===== config.mk =====
export PLATFORM = ihp-sg13g2
export DESIGN_NAME = histogram_divider_stage
export DESIGN_NICKNAME = d
export VERILOG_FILES = /design/src/rtl/histogram_divider_stage.sv
export SDC_FILE = /design/constraint.sdc
export NUM_CORES = 1
export LEC_CHECK = 0
export BUFFER_PORTS_ARGS = -buffer_cell sg13g2_buf_2
export CAP_MARGIN = 25
export CORE_ASPECT_RATIO = 0.8
export CORE_MARGIN = 18
export CORE_UTILIZATION = 54
export DETAILED_ROUTE_END_ITERATION = 10
export PLACE_DENSITY = 0.79
export SETUP_SLACK_MARGIN = 0.05
export SYNTH_ARGS = -nofsm -noshare
export SYNTH_HDL_FRONTEND = slang
export SYNTH_SLANG_ARGS = --single-unit

===== constraint.sdc =====
create_clock -name clock -period 4.65 [get_ports clock]
set_clock_uncertainty 0.15 [all_clocks]
set_input_delay 0.2325 -clock clock [delete_from_list [all_inputs] [get_ports clock]]
set_output_delay 0.2325 -clock clock [all_outputs]
set_load 0.03 [all_outputs]

===== src/rtl/histogram_divider_stage.sv =====
// histogram_divider_stage
//   Final stage of the histogram equalizer. On start it scans the 256-entry
//   CDF in scratch memory to find cdf_min (first nonzero level) and the pixel
//   total. It then remaps every input pixel p to
//     ((cdf[p] - cdf_min) * 255) / (total - cdf_min)
//   with an 8-iteration restoring divider. Results are written as 16-pixel
//   words to the output memory.
//
// Optional feature macro: DIVIDER_ROUND_EN
//   When defined, denom/2 is added to the numerator so the quotient rounds
//   to nearest. When undefined, the quotient truncates. Timing is identical.
//
// Ports
//   clock                       rising-edge clock
//   reset                       asynchronous, active-low
//   start_divider               start request, sampled only in IDLE
//   divider_input_mem_raddr     image word address (IN_BASE + word index)
//   divider_input_mem_rdata     image word, pixel i in bits [8i+7:8i]
//   divider_scratch_mem_raddr0  CDF word address (CDF_BASE + level[7:3])
//   divider_scratch_mem_rdata0  CDF word, lane j in bits [16j+15:16j]
//   divider_output_mem_WE       one-cycle write strobe
//   divider_output_mem_waddr    OUT_BASE + word index
//   divider_output_mem_wdata    equalized pixels, same lane layout as input
//   divider_busy                high from the cycle after start up to the last WRITE
//   divider_done                one-cycle pulse after the last write
//   divider_state_o             current FSM state, for observation
//
// Handshake: there is no back-pressure. Both memories answer one cycle after
// the address is presented, and the output memory accepts each WE pulse
// unconditionally.

module histogram_divider_stage #(
  parameter int unsigned NUM_WORDS = 4096,
  parameter logic [15:0] CDF_BASE  = 16'h0000,
  parameter logic [15:0] IN_BASE   = 16'h0000,
  parameter logic [15:0] OUT_BASE  = 16'h0000
) (
  input  logic         clock,
  input  logic         reset,
  input  logic         start_divider,
  output logic [15:0]  divider_input_mem_raddr,
  input  logic [127:0] divider_input_mem_rdata,
  output logic [15:0]  divider_scratch_mem_raddr0,
  input  logic [127:0] divider_scratch_mem_rdata0,
  output logic         divider_output_mem_WE,
  output logic [15:0]  divider_output_mem_waddr,
  output logic [127:0] divider_output_mem_wdata,
  output logic         divider_busy,
  output logic         divider_done,
  output logic [3:0]   divider_state_o
);

  typedef enum logic [3:0] {
    S_IDLE, S_SCAN, S_CALC, S_RD_IN, S_LATCH_IN,
    S_LOOKUP, S_LATCH, S_DIV, S_WRITE, S_DONE
  } state_e;

  localparam logic [15:0] LAST_WORD = 16'(NUM_WORDS - 1);

  state_e       state_q;
  logic [5:0]   scan_cnt_q;
  logic         found_q;
  logic [15:0]  cdf_min_q, total_q, denom_q;
  logic [15:0]  word_idx_q;
  logic [3:0]   pix_idx_q;
  logic [127:0] in_word_q, result_q;
  logic [23:0]  rem_q, dsh_q;
  logic [7:0]   quo_q;
  logic [2:0]   div_cnt_q;
  logic [15:0]  in_raddr_q, cdf_raddr_q, waddr_q;
  logic         we_q, busy_q, done_q;
  logic [127:0] wdata_q;

  logic         scan_hit_d;
  logic [15:0]  scan_min_d;
  logic [3:0]   nxt_idx_d;
  logic [7:0]   cur_pix_d, nxt_pix_d;
  logic [15:0]  lane_c_d, diff_d;
  logic [23:0]  rnd_d, num_d;
  logic         div_ge_d;
  logic [7:0]   quo_d;

`ifdef DIVIDER_ROUND_EN
  assign rnd_d = {9'd0, denom_q[15:1]};
`else
  assign rnd_d = 24'd0;
`endif

  always_comb begin
    scan_hit_d = 1'b0;
    scan_min_d = 16'd0;
    // Descending loop: the lowest nonzero lane is the last assignment to win.
    for (int j = 7; j >= 0; j--) begin
      if (divider_scratch_mem_rdata0[16*j +: 16] != 16'd0) begin
        scan_hit_d = 1'b1;
        scan_min_d = divider_scratch_mem_rdata0[16*j +: 16];
      end
    end
    nxt_idx_d = pix_idx_q + 4'd1;
    cur_pix_d = in_word_q[{pix_idx_q, 3'b000} +: 8];
    nxt_pix_d = in_word_q[{nxt_idx_d, 3'b000} +: 8];
    lane_c_d  = divider_scratch_mem_rdata0[{cur_pix_d[2:0], 4'b0000} +: 16];
    diff_d    = lane_c_d - cdf_min_q;
    num_d     = 24'(diff_d) * 24'd255 + rnd_d;
    div_ge_d  = (rem_q >= dsh_q);
    // A single-level image has denom 0: pass the pixel through unchanged.
    quo_d     = (denom_q == 16'd0) ? cur_pix_d : {quo_q[6:0], div_ge_d};
  end

  always_ff @(posedge clock or negedge reset) begin
    if (!reset) begin
      state_q     <= S_IDLE;
      scan_cnt_q  <= '0;
      found_q     <= 1'b0;
      cdf_min_q   <= '0;
      total_q     <= '0;
      denom_q     <= '0;
      word_idx_q  <= '0;
      pix_idx_q   <= '0;
      in_word_q   <= '0;
      result_q    <= '0;
      rem_q       <= '0;
      dsh_q       <= '0;
      quo_q       <= '0;
      div_cnt_q   <= '0;
      in_raddr_q  <= '0;
      cdf_raddr_q <= '0;
      waddr_q     <= '0;
      we_q        <= 1'b0;
      busy_q      <= 1'b0;
      done_q      <= 1'b0;
      wdata_q     <= '0;
    end else begin
      case (state_q)
        S_IDLE: begin
          if (start_divider) begin
            state_q     <= S_SCAN;
            busy_q      <= 1'b1;
            scan_cnt_q  <= '0;
            found_q     <= 1'b0;
            cdf_min_q   <= '0;
            cdf_raddr_q <= CDF_BASE;
          end
        end
        S_SCAN: begin
          // Address k goes out in scan cycle k; its data arrives in cycle k+1.
          if (scan_cnt_q < 6'd31) cdf_raddr_q <= CDF_BASE + 16'(scan_cnt_q) + 16'd1;
          if (scan_cnt_q != 6'd0 && !found_q && scan_hit_d) begin
            found_q   <= 1'b1;
            cdf_min_q <= scan_min_d;
          end
          if (scan_cnt_q == 6'd32) begin
            total_q <= divider_scratch_mem_rdata0[127:112];
            state_q <= S_CALC;
          end
          scan_cnt_q <= scan_cnt_q + 6'd1;
        end
        S_CALC: begin
          denom_q    <= total_q - cdf_min_q;
          word_idx_q <= '0;
          in_raddr_q <= IN_BASE;
          state_q    <= S_RD_IN;
        end
        S_RD_IN: state_q <= S_LATCH_IN;
        S_LATCH_IN: begin
          in_word_q   <= divider_input_mem_rdata;
          pix_idx_q   <= '0;
          cdf_raddr_q <= CDF_BASE + {11'd0, divider_input_mem_rdata[7:3]};
          state_q     <= S_LOOKUP;
        end
        S_LOOKUP: state_q <= S_LATCH;
        S_LATCH: begin
          rem_q     <= num_d;
          dsh_q     <= {1'b0, denom_q, 7'd0};
          quo_q     <= '0;
          div_cnt_q <= '0;
          state_q   <= S_DIV;
        end
        S_DIV: begin
          if (div_ge_d) rem_q <= rem_q - dsh_q;
          dsh_q     <= dsh_q >> 1;
          quo_q     <= {quo_q[6:0], div_ge_d};
          div_cnt_q <= div_cnt_q + 3'd1;
          if (div_cnt_q == 3'd7) begin
            result_q[{pix_idx_q, 3'b000} +: 8] <= quo_d;
            if (pix_idx_q == 4'd15) begin
              // Lane 15 is not in result_q yet, so splice it in directly.
              we_q    <= 1'b1;
              waddr_q <= OUT_BASE + word_idx_q;
              wdata_q <= {quo_d, result_q[119:0]};
              state_q <= S_WRITE;
            end else begin
              pix_idx_q   <= nxt_idx_d;
              cdf_raddr_q <= CDF_BASE + {11'd0, nxt_pix_d[7:3]};
              state_q     <= S_LOOKUP;
            end
          end
        end
        S_WRITE: begin
          we_q <= 1'b0;
          if (word_idx_q == LAST_WORD) begin
            busy_q  <= 1'b0;
            done_q  <= 1'b1;
            state_q <= S_DONE;
          end else begin
            word_idx_q <= word_idx_q + 16'd1;
            in_raddr_q <= IN_BASE + word_idx_q + 16'd1;
            state_q    <= S_RD_IN;
          end
        end
        S_DONE: begin
          done_q  <= 1'b0;
          state_q <= S_IDLE;
        end
        default: state_q <= S_IDLE;
      endcase
    end
  end

  assign divider_input_mem_raddr    = in_raddr_q;
  assign divider_scratch_mem_raddr0 = cdf_raddr_q;
  assign divider_output_mem_WE      = we_q;
  assign divider_output_mem_waddr   = waddr_q;
  assign divider_output_mem_wdata   = wdata_q;
  assign divider_busy               = busy_q;
  assign divider_done               = done_q;
  assign divider_state_o            = state_q;

endmodule


* After elaboration in Yosys (flattened, before gate mapping) *
Cells that the tools add are included.

operators by class
  add/sub/neg operators = 9
  $mul = 1
  magnitude comparators = 2
  eq/ne operators = 23
  shift-type cells = 5
  multiplexer cells = 54
  reductions and logical operators = 35

operators by type and width
  kind                                                    count
  variable part select 128 x 8 -> 8 bit                   2
  2-to-1 mux 16 bit                                       14
  bitwise mux 128 bit                                     1
  nonzero test 16 bit                                     8
  variable shift 8 x 9 -> 128 bit (first input constant)  1
  variable part select 128 x 8 -> 16 bit                  1
  variable part select 8 x 9 -> 128 bit                   1
  one-hot mux 24 bit (2 select lines)                     2
  one-hot mux 16 bit (2 select lines)                     2
  one-hot mux 16 bit (4 select lines)                     1
  one-hot mux 4 bit (9 select lines)                      1
  subtractor 16 bit                                       2
  2-to-1 mux 4 bit                                        7
  >= comparator 24 bit                                    1
  multiplier 16 x 8 -> 24 bit (second input constant)     1
  2-to-1 mux 24 bit                                       1
  subtractor 24 bit                                       1
  inequality test 2 bit (second input constant)           10
  AND reduction 3 bit                                     6
  adder 16 x 1 -> 16 bit (second input constant)          1
  == test 16 x 12 -> 1 bit (second input constant)        1
  == test 4 x 3 -> 1 bit (second input constant)          4
  logical NOT 16 bit                                      1
  2-to-1 mux 1 bit                                        15
  26 further kinds                                        44

word-level totals
  flip-flop bits (word level) = 556
  bits of input ports = 259
  output and inout port bits = 183

* Logic depth before layout (Yosys ltp) *
Gate-level depths: netlist of the first run.

  depth in word-level cells = 12
  depth in mapped cells = 41
  mapped depth without buffers = 26

* Worst setup path before layout of the first run *
Ideal clock, no wire load.

  kind = reg-to-reg
  start = reg pix_idx_q[1]
  end = reg rem_q[22]
  setup time = 0.118 ns
  arrival time = 4.808 ns
  required time = 4.382 ns
  path slack = -0.426 ns
  stages on the path, launching flop included = 39
  clock period less this slack = 5.076 ns
  cells stage by stage = dfrbpq_1 buf_16 buf_16 mux2_1 mux4_1 buf_8 mux2_2 buf_16 mux4_1 mux2_2 buf_8 xnor2_1 nand4_1 buf_4 a221oi_1 nand4_1 buf_4 buf_2 [3 not listed] buf_1 mux2_1 a221oi_1 nand3b_1 a22oi_1 or3_1 buf_1 a221oi_1 a221oi_1 o21ai_1 nand4_1 a21o_1 buf_8 a221oi_1 or3_1 buf_4 o21ai_1 and4_1

on the way
  longest elaborated chain between the ends = 5

ends and longest elaborated chain
  what                                    RTL line  source
  start: declaration                      65        logic [3:0] pix_idx_q;
  start signal: assignment                193       pix_idx_q <= nxt_idx_d;
  variable part select 128 x 8 -> 8 bit   100       cur_pix_d = in_word_q[{pix_idx_q, 3'b000} +: 8];
  variable part select 128 x 8 -> 16 bit  102       lane_c_d = divider_scratch_mem_rdata0[{cur_pix_d[2:0], 4'b0000} +: 16];
  subtractor 16 bit                       103       diff_d = lane_c_d - cdf_min_q;
  multiplier 16 x 8 -> 24 bit             104       num_d = 24'(diff_d) * 24'd255 + rnd_d;
  one-hot mux 24 bit (2 select lines)     134       case (state_q)
  end signal: assignment                  173       rem_q <= num_d;
  end signal: assignment                  180       if (div_ge_d) rem_q <= rem_q - dsh_q;
  end: declaration                        67        logic [23:0] rem_q, dsh_q;

Every way passes these cells.
A chain may end at the register's enable or synchronous reset.

* Worst setup path after layout of the first run *
Same ends and word-level chain as after synthesis.

==> impl_summary.md, run 1 <==
Run status
The flow ran to the end, but the final reports show violations. The checks that failed: max-fanout violations, negative setup slack.

Synthesis
The flip-flop and latch count after synthesis is 538. The mean instance size in the synthesized netlist is 17.3 µm². The synthesized design spends more area on one cell type than any other, namely sg13g2_dfrbpq_1. The synthesized netlist contains 40 unique library cells. The instance count of the mapped netlist is ~3,600. For this run, the number of Yosys warnings is 1. The cell area that synthesis handed to floorplanning was 61,600 µm². Yosys attributes the largest share of cell area to sg13g2_dfrbpq_1, sg13g2_mux2_1, sg13g2_mux4_1. Of the synthesized area, sequential elements account for 0.428. The share of synthesized area in the top cell type comes to 0.428.

Drt
The number of iterations in the first detailed-routing pass is 5. The routed wire length on Metal4 is 17,300 µm. The Metal2 wire length is 83,700 µm. The DRC marker count from the first detailed-route iteration is 3,107. The via total after detailed routing is 33,700. The wire length reported by the detailed router is 173,000 µm. The detailed-route DRC error count is 0.

After detailed routing, the Metal3 layer carries 71,300 µm of wire. In this run the remaining antenna-violating nets after routing total 0. The post-detailed-route via-to-cell ratio is around 7. The per-cell routed wire length is 35.8 µm.

STA
The tightest hold path in the finished design has a slack of 0.0573 ns. In the finished design, the share of the clock period the worst path needs comes to 1.14. Setup repair after global routing could not meet its margin everywhere.

The max-fanout violation count is 1. The relative slew slack is 0.575. For the pin with the worst max-slew slack, the measured transition is 1.07 ns.

Counting I/O delays and the setup requirement, the final critical path takes between 5 and 6 ns. Derived from the worst setup path, the maximum achievable clock frequency is 0.188 GHz. The final critical-path setup slack is -0.670 ns.

The final setup violation count is 12. The total count of hold-check failures in the final report was 0. The max-slew violation total from the final report is 0.

Global route
The first-pass GRT wire length is about 250,000 µm. The initial antenna violation count is 1. The remaining global-route overflow is 0.

The largest net degree at the start of global routing is 17. The via count of the first global-routing pass is roughly 32,000. The aggregate global-route resource usage is 0.153.

CTS
In this run the clock root is driven by a sg13g2_buf_16. The TritonCTS sink count is 538. The number of CTS-inserted buffers is 85. TritonCTS built the clock tree. The count of H-tree levels built during CTS is 4.

Clock latency on the worst-skew pair, taken at its later pin, is ~0.34 ns. The clock passes through at most 3 buffers. The clock-pin slew reported for the worst setup and hold paths after clock tree synthesis is 0.03 ns.

Die
The flow inserted 0 tap cells. The number of placement rows is 79. The initial utilization of the core area, before any placement, comes to 0.547. The die covers ~140,000 µm². The height of the die is ~340 µm.

The die width is 414 µm. The top-level port count is approximately 440. The total area inside the core boundary comes to approximately 110,000 µm².

Setup path
The slowest stage of the critical path is the sg13g2_mux4_1 cell. For the worst flop-to-flop path, the logic depth is 35. For the worst setup path, the data arrival time is about 5.4 ns. The required arrival time at the worst endpoint is 4.73 ns. The worst setup path endpoint is rem_q[22]$_DFFE_PN0P_. In this run the worst path has a maximum fanout of 8. The first element of the critical path is pix_idx_q[1]$_DFFE_PN0P_. The category of the worst setup path capture point is a flip-flop. By instance count, the cell type seen most on the critical path is sg13g2_buf_8. STA classifies the critical path startpoint as a flip-flop. The worst register-to-register path begins at pix_idx_q[1]$_DFFE_PN0P_. Across all register-to-register paths, the minimum setup slack is -0.67 ns.

The worst register-to-register path ends at rem_q[22]$_DFFE_PN0P_. The largest stage delay on the critical path is about 0.28 ns. The critical path is of the flip-flop to flip-flop type.

Placement
Summed over all nets, the half-perimeter wirelength after detailed placement is 118,000 µm. The quantity of I/O buffers inserted on ports is around 430. Routability-driven placement finished with a final weighted congestion of 0.617.

Cells and area
The layout net count is 5,076. 0 antenna diodes ended up in the layout. The area added between synthesis and finish is 24.8%. In the final layout, the share of cells above drive strength 1 is 0.147.

Min path
The worst hold path class is primary input to flip-flop.

Job
The number of max-capacitance violations reported is 0.
==> routing by layer <==
metal,track usage,up-vias,share of wire
Metal1,-,15500,-
Metal2,0.378,16000,0.48
Metal3,0.227,2085,0.41
Metal4,0.0241,60,0.10
Metal5,0.000484,-,0.0025
==> how the worst min path moves through the flow <==
stage,start,to,cells after the start
floorplan,rem_q[0]$_DFFE_PN0P_,rem_q[0]$_DFFE_PN0P_,2
global placement,divider_scratch_mem_raddr0[5]$_DFFE_PN0P_,divider_scratch_mem_raddr0[5]$_DFFE_PN0P_,1
detailed placement,divider_scratch_mem_raddr0[5]$_DFFE_PN0P_,divider_scratch_mem_raddr0[5]$_DFFE_PN0P_,1
CTS,divider_scratch_mem_rdata0[1],cdf_min_q[1]$_DFFE_PN0P_,3
global route,divider_scratch_mem_rdata0[113],total_q[1]$_DFFE_PN0P_,2
finish,divider_scratch_mem_rdata0[113],total_q[1]$_DFFE_PN0P_,2
==> what timing repair did <==
item	in CTS	in global routing
resized for setup	43	22
setup buffers	78	56
hold buffers	155	0
setup endpoints to repair	31	41
pin swaps	94	62
hold endpoints to repair	155	0
==> critical path, delay by kind of cell, from the launching register on <==
kind                   cells  cell delay [ns]
multiplexers               3             0.67
AND/OR/NAND/NOR            8             1.19
flip-flops                 1             0.23
XOR/XNOR                   3             0.45
AO/OA/AOI/OAI             12             1.64
buffers and inverters      9             0.90
==> cell usage in the layout, fill, tap and decap left out, drive strengths merged, types with 50 or more instances in the layout <==
| master | count |
|---|---|
| a21o | 50 |
| a21oi | 227 |
| a221oi | 55 |
| a22oi | 57 |
| and2 | 65 |
| buf | 1510 |
| dfrbpq | 538 |
| dlygate4sd3 | 155 |
| inv | 150 |
| mux2 | 469 |
| mux4 | 87 |
| nand2 | 262 |
| nand3 | 123 |
| nor2 | 193 |
| nor3 | 54 |
| nor4 | 63 |
| o21ai | 323 |
| xnor2 | 167 |
==> through the flow <==
step / setup slack [ns] / util / std cells / area (µm²) / TNS [ns]
final: -0.670 / 0.683 / 4829 / 76800 / -5.58
after global routing: -0.910 / 0.683 / 4829 / 76800 / -8.99
after CTS: -0.451 / 0.679 / 4790 / 76400 / -4.12
after detailed placement: -0.569 / 0.611 / 4465 / 68700 / -5.03
after global placement: -0.377 / 0.611 / 4465 / 68700 / -2.74
after floorplan: -0.330 / - / 3568 / 61600 / -1.17
==> sequential cells by signal, indices dropped and copies added (netlist names), 3 cells and up <==
signal                      flops
cdf_min_q                      16
denom_q                        16
div_cnt_q                       3
divider_input_mem_raddr        16
divider_output_mem_waddr       16
divider_output_mem_wdata      128
divider_scratch_mem_raddr0      7
divider_state_o                 4
dsh_q                          23
in_word_q                     128
pix_idx_q                       4
quo_q                           7
rem_q                          24
result_q                      120
scan_cnt_q                      6
total_q                        16
==> synth_stat cells <==
| cell | n |
|---|---|
| sg13g2_a21oi_2 | 3 |
| sg13g2_nand3_1 | 123 |
| sg13g2_or4_1 | 9 |
| sg13g2_nand2_1 | 259 |
| sg13g2_or3_1 | 24 |
| sg13g2_a221oi_1 | 55 |
| sg13g2_and4_1 | 18 |
| sg13g2_nand3b_1 | 15 |
| sg13g2_a21oi_1 | 224 |
| sg13g2_mux4_1 | 87 |
| sg13g2_a22oi_1 | 57 |
| sg13g2_nor4_1 | 58 |
| sg13g2_tielo | 1 |
| sg13g2_and2_1 | 65 |
| sg13g2_dfrbpq_1 | 538 |
| sg13g2_nor2_1 | 190 |
| sg13g2_xnor2_1 | 167 |
| sg13g2_buf_4 | 28 |
| sg13g2_and3_1 | 21 |
| sg13g2_inv_2 | 3 |
| sg13g2_mux2_1 | 467 |
| sg13g2_and3_2 | 1 |
| sg13g2_buf_1 | 308 |
| sg13g2_nor3_2 | 2 |
| sg13g2_xor2_1 | 47 |
| sg13g2_mux2_2 | 2 |
| sg13g2_nor4_2 | 5 |
| sg13g2_or2_1 | 19 |
| sg13g2_buf_8 | 12 |
| sg13g2_o21ai_1 | 323 |
| sg13g2_nor2_2 | 3 |
| sg13g2_a21o_1 | 50 |
| sg13g2_nand4_1 | 44 |
| sg13g2_buf_16 | 5 |
| sg13g2_nand2_2 | 3 |
| sg13g2_nor2b_1 | 35 |
| sg13g2_nor3_1 | 52 |
| sg13g2_nand2b_1 | 39 |
| sg13g2_inv_1 | 145 |
| sg13g2_buf_2 | 53 |
==> cells by family (layout without fill, tap and decap cells) <==
| family | count (synthesis) | after routing | synth area share |
|---|---|---|---|
| AOI/OAI and AO/OA | 712 | 712 | 0.115 |
| xor gates and xnor gates | 214 | 214 | 0.0505 |
| buffers and inverters | 554 | 1815 | 0.0722 |
| DFF | 538 | 538 | 0.428 |
| muxes | 556 | 556 | 0.192 |
| other | 1 | 9 | 0.000118 |
| and+or+nand+nor | 985 | 985 | 0.142 |
==> area by class of cell <==
| class | instances | area, µm² |
|---|---|---|
| fillers | 4804 | 35700 |
| multi-input cells | 2467 | 30900 |
| flip-flops and latches | 538 | 26400 |
| repair buffers | 1568 | 14200 |
| clock buffers | 97 | 4400 |
| inverters | 148 | 811 |
| tie cells | 9 | 65.3 |
| clock inverters | 2 | 18.1 |
Power of run 1 is not shown: default switching activity piles up to over one toggle a cycle in this logic, so the estimate is an artifact.
==> inputs of run 2 (changes only) <==
- RECOVER_POWER: default -> 50
==> run 2 against run 1 <==
Setup slack gained 0.00057 ns. Sequential cell count unchanged. The run still ends with max-fanout violations, negative setup slack unresolved. Routed wire length fell by 0.16%. Highest routed layer unchanged. Fmax about the same. Via count is essentially flat. First-iteration DRC count is 4.2% lower. Non-clock buffer count is the same.
==> impl_summary.md, run 2 (synthesized netlist as in run 1, its figures left out) <==
Run status
Result of the run: complete, but fails checks (unchanged). Failing checks: max-fanout violations, negative setup slack (unchanged).

STA
The final critical-path setup slack is -0.669 ns (was -0.670 ns). The total count of hold-check failures in the final report is 0 (unchanged). The max-fanout violation count came to 1 (unchanged). The final setup violation count was 12 (unchanged). The relative slew slack is 0.583 (was 0.575). Setup repair after global routing missed its margin: true (unchanged). The final hold slack was 0.0564 ns (was 0.0573 ns). The max-slew violation total from the final report is 0 (unchanged). The final worst-path cycle share was 1.14 (about the same). The timing-limited maximum frequency came to 0.188 GHz (about the same). The time the final worst path needs with I/O delays and setup was 5.32 ns (about the same).

The pin slew with the least headroom to its limit was 1.04 ns (was 1.07 ns).

Cells and area
The share of final-layout standard cells stronger than drive strength 1 is 0.111 (was 0.147). The final standard cell count with taps included and fillers excluded is 4,829 (unchanged). Top library cells by usage in the layout, fill and taps aside: sg13g2_buf_1, sg13g2_dfrbpq_1, sg13g2_mux2_1 (was sg13g2_buf_1, sg13g2_dfrbpq_1, sg13g2_buf_2). The antenna cell count is 0 (unchanged). The area added between synthesis and finish is 24.2% (was 24.8%). The most frequent standard cell in the layout excluding fill and tap cells is sg13g2_buf_1 (unchanged). The number of fill cells in the layout came to 4,928 (was 4,804). The total non-filler cell area in the finished layout is 76,500 µm² (was 76,800 µm²). The layout net count is 5,076 (unchanged).

CTS
The maximum buffer depth of the clock tree is 3 (unchanged). The clock-pin slew reported for the worst setup and hold paths after clock tree synthesis is 0.03 ns (about the same). The worst-skew pair later-pin latency is 0.34 ns (about the same).

The number of CTS-inserted buffers came to 85 (unchanged). The count of H-tree levels built during CTS came to 4 (unchanged). The root buffer cell is sg13g2_buf_16 (unchanged).

The TritonCTS sink count is 538 (unchanged). The clock tree from TritonCTS was done (unchanged).

Die
The top-level port count is 442 (unchanged). The height of the die is 338 µm (unchanged). The area of the core is 113,000 µm² (unchanged). The die footprint came to 140,000 µm² (unchanged).

The tap cell count is 0 (unchanged). The initial cell density of the core is 0.547 (unchanged). The die width is 414 µm (unchanged). The number of placement rows was 79 (unchanged).

Drt
The routed wire length on Metal4 is 17,600 µm (was 17,300 µm). The number of iterations in the first detailed-routing pass is 5 (unchanged). The routed wire length on Metal3 is 71,200 µm (was 71,300 µm). The via total after detailed routing is 33,700 (about the same). The detailed-route DRC error count came to 0 (unchanged). The post-detailed-route via-to-cell ratio is 6.99 (was 6.98). The per-cell routed wire length is 35.7 µm (was 35.8 µm).

The DRC marker count from the first detailed-route iteration is 2,978 (was 3,107). The Metal2 wire length was 83,300 µm (was 83,700 µm). The count of nets left with antenna violations after detail routing is 0 (unchanged).

The wire length reported by the detailed router came to 173,000 µm (about the same).

Setup path
The critical setup path kind is flip-flop to flip-flop (unchanged). The largest stage delay on the critical path is 0.24 ns (was 0.28 ns). The register-to-register setup slack is -0.67 ns (about the same). The category of the worst setup path capture point is a flip-flop (unchanged). The worst setup path endpoint was rem_q[22]$_DFFE_PN0P_ (unchanged). The arrival time of data at the critical path endpoint came to 5.39 ns (about the same). The largest driver fanout on the critical path was 7 (was 8).

The first element of the critical path is pix_idx_q[1]$_DFFE_PN0P_ (unchanged). The endpoint of the lowest-slack register-to-register path is rem_q[22]$_DFFE_PN0P_ (unchanged). The type of origin of the critical path is a flip-flop (unchanged). The logic depth of the worst register-to-register path is 34 (was 35). The source of the worst register-to-register timing path is pix_idx_q[1]$_DFFE_PN0P_ (unchanged). The slowest library cell on the worst path was sg13g2_dfrbpq_2 (was sg13g2_mux4_1). The required arrival time at the worst endpoint is 4.72 ns (was 4.73 ns).

Min path
The count of cells along the worst hold path came to 2 (unchanged). The worst hold path class was primary input to flip-flop (unchanged).

Job
The number of max-capacitance violations reported was 0 (unchanged).

Placement
The quantity of I/O buffers inserted on ports is 432 (unchanged). The weighted congestion at the end of routability-driven global placement is 0.617 (unchanged). The count of placed standard cells including taps is 4,465 (unchanged). The pre-CTS worst setup slack is -0.569 ns (unchanged). The placed standard-cell area is 68,700 µm² (unchanged). The half-perimeter wire length after placement came to 118,000 µm (unchanged).

Global route
The remaining global-route overflow was 0 (unchanged). The largest net degree at the start of global routing is 17 (unchanged). The first-pass GRT wire length was 250,000 µm (unchanged). The initial antenna violation count is 1 (unchanged).

The aggregate global-route resource usage was 0.153 (unchanged). The via count of the first global-routing pass came to 32,300 (unchanged).
==> run 2: cell count changes in the layout (fill, tap and decap cells not counted) <==
| cell | change |
|---|---|
| sg13g2_buf_1 | +174 |
| sg13g2_buf_2 | -174 |
==> run 2: metrics by stage <==
stage | TNS (ns) | util
2_1_floorplan | -1.17 | -
3_3_place_gp | -2.74 | 0.611
3_5_place_dp | -5.03 | 0.611
4_1_cts | -4.12 | 0.679
5_1_grt | -8.99 | 0.680
6_report | -5.57 | 0.680
==> run 2: area by class of cell <==
type / count / area [µm²] / share of cell area
Multi-Input combinational cell: 2467 / 30900 / 0.404
Sequential cell: 538 / 26400 / 0.345
Timing Repair Buffer: 1568 / 13900 / 0.182
Clock buffer: 97 / 4400 / 0.0575
Inverter: 148 / 811 / 0.0106
Tie cell: 9 / 65.3 / 0.000854
Clock inverter: 2 / 18.1 / 0.000237
==> run 2: metal layers <==
metal,vias up,share of wire,GRT usage
Metal1,15500,-,-
Metal2,16100,0.48,0.378
Metal3,2087,0.41,0.227
Metal4,60,0.10,0.0241
Metal5,-,0.0024,0.000484
==> run 2: worst max-delay path: cells and delay by family (launching register included) <==
kind	cells	cell delay, ns
AO/OA/AOI/OAI	12	1.52
XOR/XNOR	4	0.58
buffers and inverters	8	0.93
flip-flops	1	0.24
multiplexers	5	0.92
AND/OR/NAND/NOR	5	0.87
==> run 2: timing repair <==
action,CTS,global route
setup buffers,78,56
resized for setup,43,22
pin swaps,94,62
endpoints found under the hold margin,155,0
endpoints found under the setup margin,31,41
hold buffers,155,0
==> run 2: how the worst min path moves through the flow <==
| stage | startpoint | endpoint | slack [ns] |
|---|---|---|---|
| 2_1_floorplan | rem_q[0]$_DFFE_PN0P_ | rem_q[0]$_DFFE_PN0P_ | 0.12 |
| 3_3_place_gp | divider_scratch_mem_raddr0[5]$_DFFE_PN0P_ | divider_scratch_mem_raddr0[5]$_DFFE_PN0P_ | 0.12 |
| 3_5_place_dp | divider_scratch_mem_raddr0[5]$_DFFE_PN0P_ | divider_scratch_mem_raddr0[5]$_DFFE_PN0P_ | 0.12 |
| 4_1_cts | divider_scratch_mem_rdata0[1] | cdf_min_q[1]$_DFFE_PN0P_ | 0.005 |
| 5_1_grt | divider_scratch_mem_rdata0[113] | total_q[1]$_DFFE_PN0P_ | 0.04 |
| 6_report | divider_scratch_mem_rdata0[113] | total_q[1]$_DFFE_PN0P_ | 0.06 |
Power of run 2 is left out for the same reason.
==> inputs of run 3 (changes only) <==
- PLACE_DENSITY: 0.79 -> 0.78
- TNS_END_PERCENT: default -> 1
==> run 3 against run 2 <==
The flow still finishes with violations (max-fanout violations, negative setup slack). Global-route usage down 0.27 points. Critical path type unchanged. Worst hold slack lost 0.0099 ns. Sequential cell count stayed put. Final cell count decreased by 0.17%. Register-to-register slack got worse by 0.02 ns. Critical path depth is the same.
==> impl_summary.md, run 3 (synthesized netlist as in run 1, its figures left out) <==
Run status
Result of the run: complete, but fails checks (unchanged). Failing checks: max-fanout violations, negative setup slack (unchanged).

Setup path
The register-to-register setup slack is -0.69 ns (was -0.67 ns). The cell type group with the largest total delay on the critical path is compound AO/OA/AOI/OAI gates (unchanged). The arrival time of data at the critical path endpoint came to 5.39 ns (about the same). The slowest library cell on the worst path is sg13g2_mux4_1 (was sg13g2_dfrbpq_2). The logic depth of the worst setup path including buffers is 34 (unchanged). The logic depth of the worst register-to-register path is 34 (unchanged). The critical setup path kind is flip-flop to flip-flop (unchanged). The source of the worst register-to-register timing path was pix_idx_q[1]$_DFFE_PN0P_ (unchanged).

The category of the worst setup path capture point is a flip-flop (unchanged). The largest driver fanout on the critical path is 5 (was 7). The count of buffering cells on the critical path with inverters included was 8 (unchanged). The largest stage delay on the critical path was 0.28 ns (was 0.24 ns). The required arrival time at the worst endpoint is 4.70 ns (was 4.72 ns). The type of origin of the critical path is a flip-flop (unchanged). The endpoint of the lowest-slack register-to-register path is rem_q[20]$_DFFE_PN0P_ (was rem_q[22]$_DFFE_PN0P_).

Job
The number of max-capacitance violations reported was 0 (unchanged).

Global route
The largest net degree at the start of global routing is 17 (unchanged). The first-pass GRT wire length is 247,000 µm (was 250,000 µm). The remaining global-route overflow is 0 (unchanged). The aggregate global-route resource usage is 0.150 (was 0.153). The initial antenna violation count is 1 (unchanged). The via count of the first global-routing pass was 32,300 (about the same).

Min path
The hold path startpoint is divider_scratch_mem_rdata0[115] (was divider_scratch_mem_rdata0[113]). The worst hold path class is primary input to flip-flop (unchanged). The count of cells along the worst hold path is 2 (unchanged).

The worst hold endpoint is total_q[3]$_DFFE_PN0P_ (was total_q[1]$_DFFE_PN0P_).

CTS
The TritonCTS sink count is 538 (unchanged). The clock-pin slew reported for the worst setup and hold paths after clock tree synthesis is 0.03 ns (about the same). The number of CTS-inserted buffers is 85 (unchanged). The worst-skew pair later-pin latency came to 0.34 ns (about the same). The clock tree from TritonCTS is done (unchanged). The root buffer cell is sg13g2_buf_16 (unchanged).

The maximum buffer depth of the clock tree is 3 (unchanged). The count of H-tree levels built during CTS is 4 (unchanged).

Cells and area
The layout net count was 5,068 (was 5,076). The final standard cell count with taps included and fillers excluded is 4,821 (was 4,829). The most frequent standard cell in the layout excluding fill and tap cells is sg13g2_buf_1 (unchanged). Top library cells by usage in the layout, fill and taps aside: sg13g2_buf_1, sg13g2_dfrbpq_1, sg13g2_mux2_1 (unchanged). The share of final-layout standard cells stronger than drive strength 1 is 0.112 (was 0.111). The area added between synthesis and finish is 24.2% (about the same).

Die
The number of placement rows is 79 (unchanged). The initial cell density of the core came to 0.547 (unchanged). The tap cell count is 0 (unchanged). The height of the die is 338 µm (unchanged). The top-level port count came to 442 (unchanged).

The die footprint is 140,000 µm² (unchanged). The die width came to 414 µm (unchanged). The area of the core is 113,000 µm² (unchanged).

Placement
The pre-CTS worst setup slack came to -0.524 ns (was -0.569 ns). The count of placed standard cells including taps is 4,486 (was 4,465). The half-perimeter wire length after placement came to 118,000 µm (about the same). The weighted congestion at the end of routability-driven global placement is 0.605 (was 0.617). The quantity of I/O buffers inserted on ports is 432 (unchanged).

STA
Setup repair after global routing missed its margin: true (unchanged). The final critical-path setup slack came to -0.687 ns (was -0.669 ns). The relative slew slack is 0.588 (was 0.583).

The timing-limited maximum frequency is 0.187 GHz (was 0.188 GHz). The total count of hold-check failures in the final report is 0 (unchanged). The final setup violation count is 14 (was 12).

The time the final worst path needs with I/O delays and setup is 5.34 ns (was 5.32 ns). The final worst-path cycle share came to 1.15 (was 1.14). The max-slew violation total from the final report is 0 (unchanged). The max-fanout violation count is 1 (unchanged). The pin slew with the least headroom to its limit came to 1.03 ns (was 1.04 ns).

Drt
The routed wire length on Metal3 is 73,000 µm (was 71,200 µm). The detailed-route DRC error count came to 0 (unchanged). The DRC marker count from the first detailed-route iteration is 2,430 (was 2,978).

The post-detailed-route via-to-cell ratio is 6.94 (was 6.99). The number of iterations in the first detailed-routing pass is 5 (unchanged). The routed wire length on Metal4 is 14,900 µm (was 17,600 µm). The wire length reported by the detailed router is 169,000 µm (was 173,000 µm). The Metal2 wire length came to 81,000 µm (was 83,300 µm). The count of nets left with antenna violations after detail routing is 0 (unchanged). The via total after detailed routing came to 33,500 (was 33,700). The per-cell routed wire length is 35.1 µm (was 35.7 µm).
-- run 3: metrics by stage --
stage                      util  hold WS [ns]  TNS [ns]  cell area (µm²)
after detailed placement  0.612         0.117     -4.37            68900
after global placement    0.612         0.120     -2.76            68900
after CTS                 0.679       0.00155     -3.93            76400
after global routing      0.679        0.0394    -19.59            76400
final                     0.679        0.0464     -6.92            76400
after floorplan               -         0.120     -1.29            61600
-- run 3: how the worst max path moves through the flow --
| stage | from | endpoint |
|---|---|---|
| finish | pix_idx_q[1]$_DFFE_PN0P_ | rem_q[20]$_DFFE_PN0P_ |
| global route | pix_idx_q[1]$_DFFE_PN0P_ | rem_q[21]$_DFFE_PN0P_ |
| CTS | pix_idx_q[1]$_DFFE_PN0P_ | rem_q[22]$_DFFE_PN0P_ |
| detailed placement | pix_idx_q[1]$_DFFE_PN0P_ | rem_q[22]$_DFFE_PN0P_ |
| global placement | pix_idx_q[1]$_DFFE_PN0P_ | rem_q[22]$_DFFE_PN0P_ |
| floorplan | pix_idx_q[1]$_DFFE_PN0P_ | rem_q[22]$_DFFE_PN0P_ |
-- run 3: layout make-up --
type / instances / area, µm²
Fill cell: 4859 / 36100
Multi-Input combinational cell: 2467 / 30900
Sequential cell: 538 / 26400
Timing Repair Buffer: 1560 / 13900
Clock buffer: 98 / 4450
Inverter: 148 / 811
Tie cell: 9 / 65.3
Antenna cell: 1 / 5.44
-- run 3: layer usage --
metal / global-route usage / part of all wire
Metal2: 0.364 / 0.48
Metal3: 0.234 / 0.43
Metal4: 0.0178 / 0.088
Metal5: 0.000218 / 0.0023
-- run 3: timing repair --
| item | 4_1_cts | 5_1_grt |
|---|---|---|
| pin swaps | 50 | 61 |
| hold buffers | 156 | 0 |
| endpoints found under the setup margin | 23 | 42 |
| cloned | 0 | 0 |
| resized for setup | 29 | 30 |
| setup buffers | 51 | 29 |
| hold endpoints to repair | 158 | 0 |
Power of run 3 is left out for the same reason.
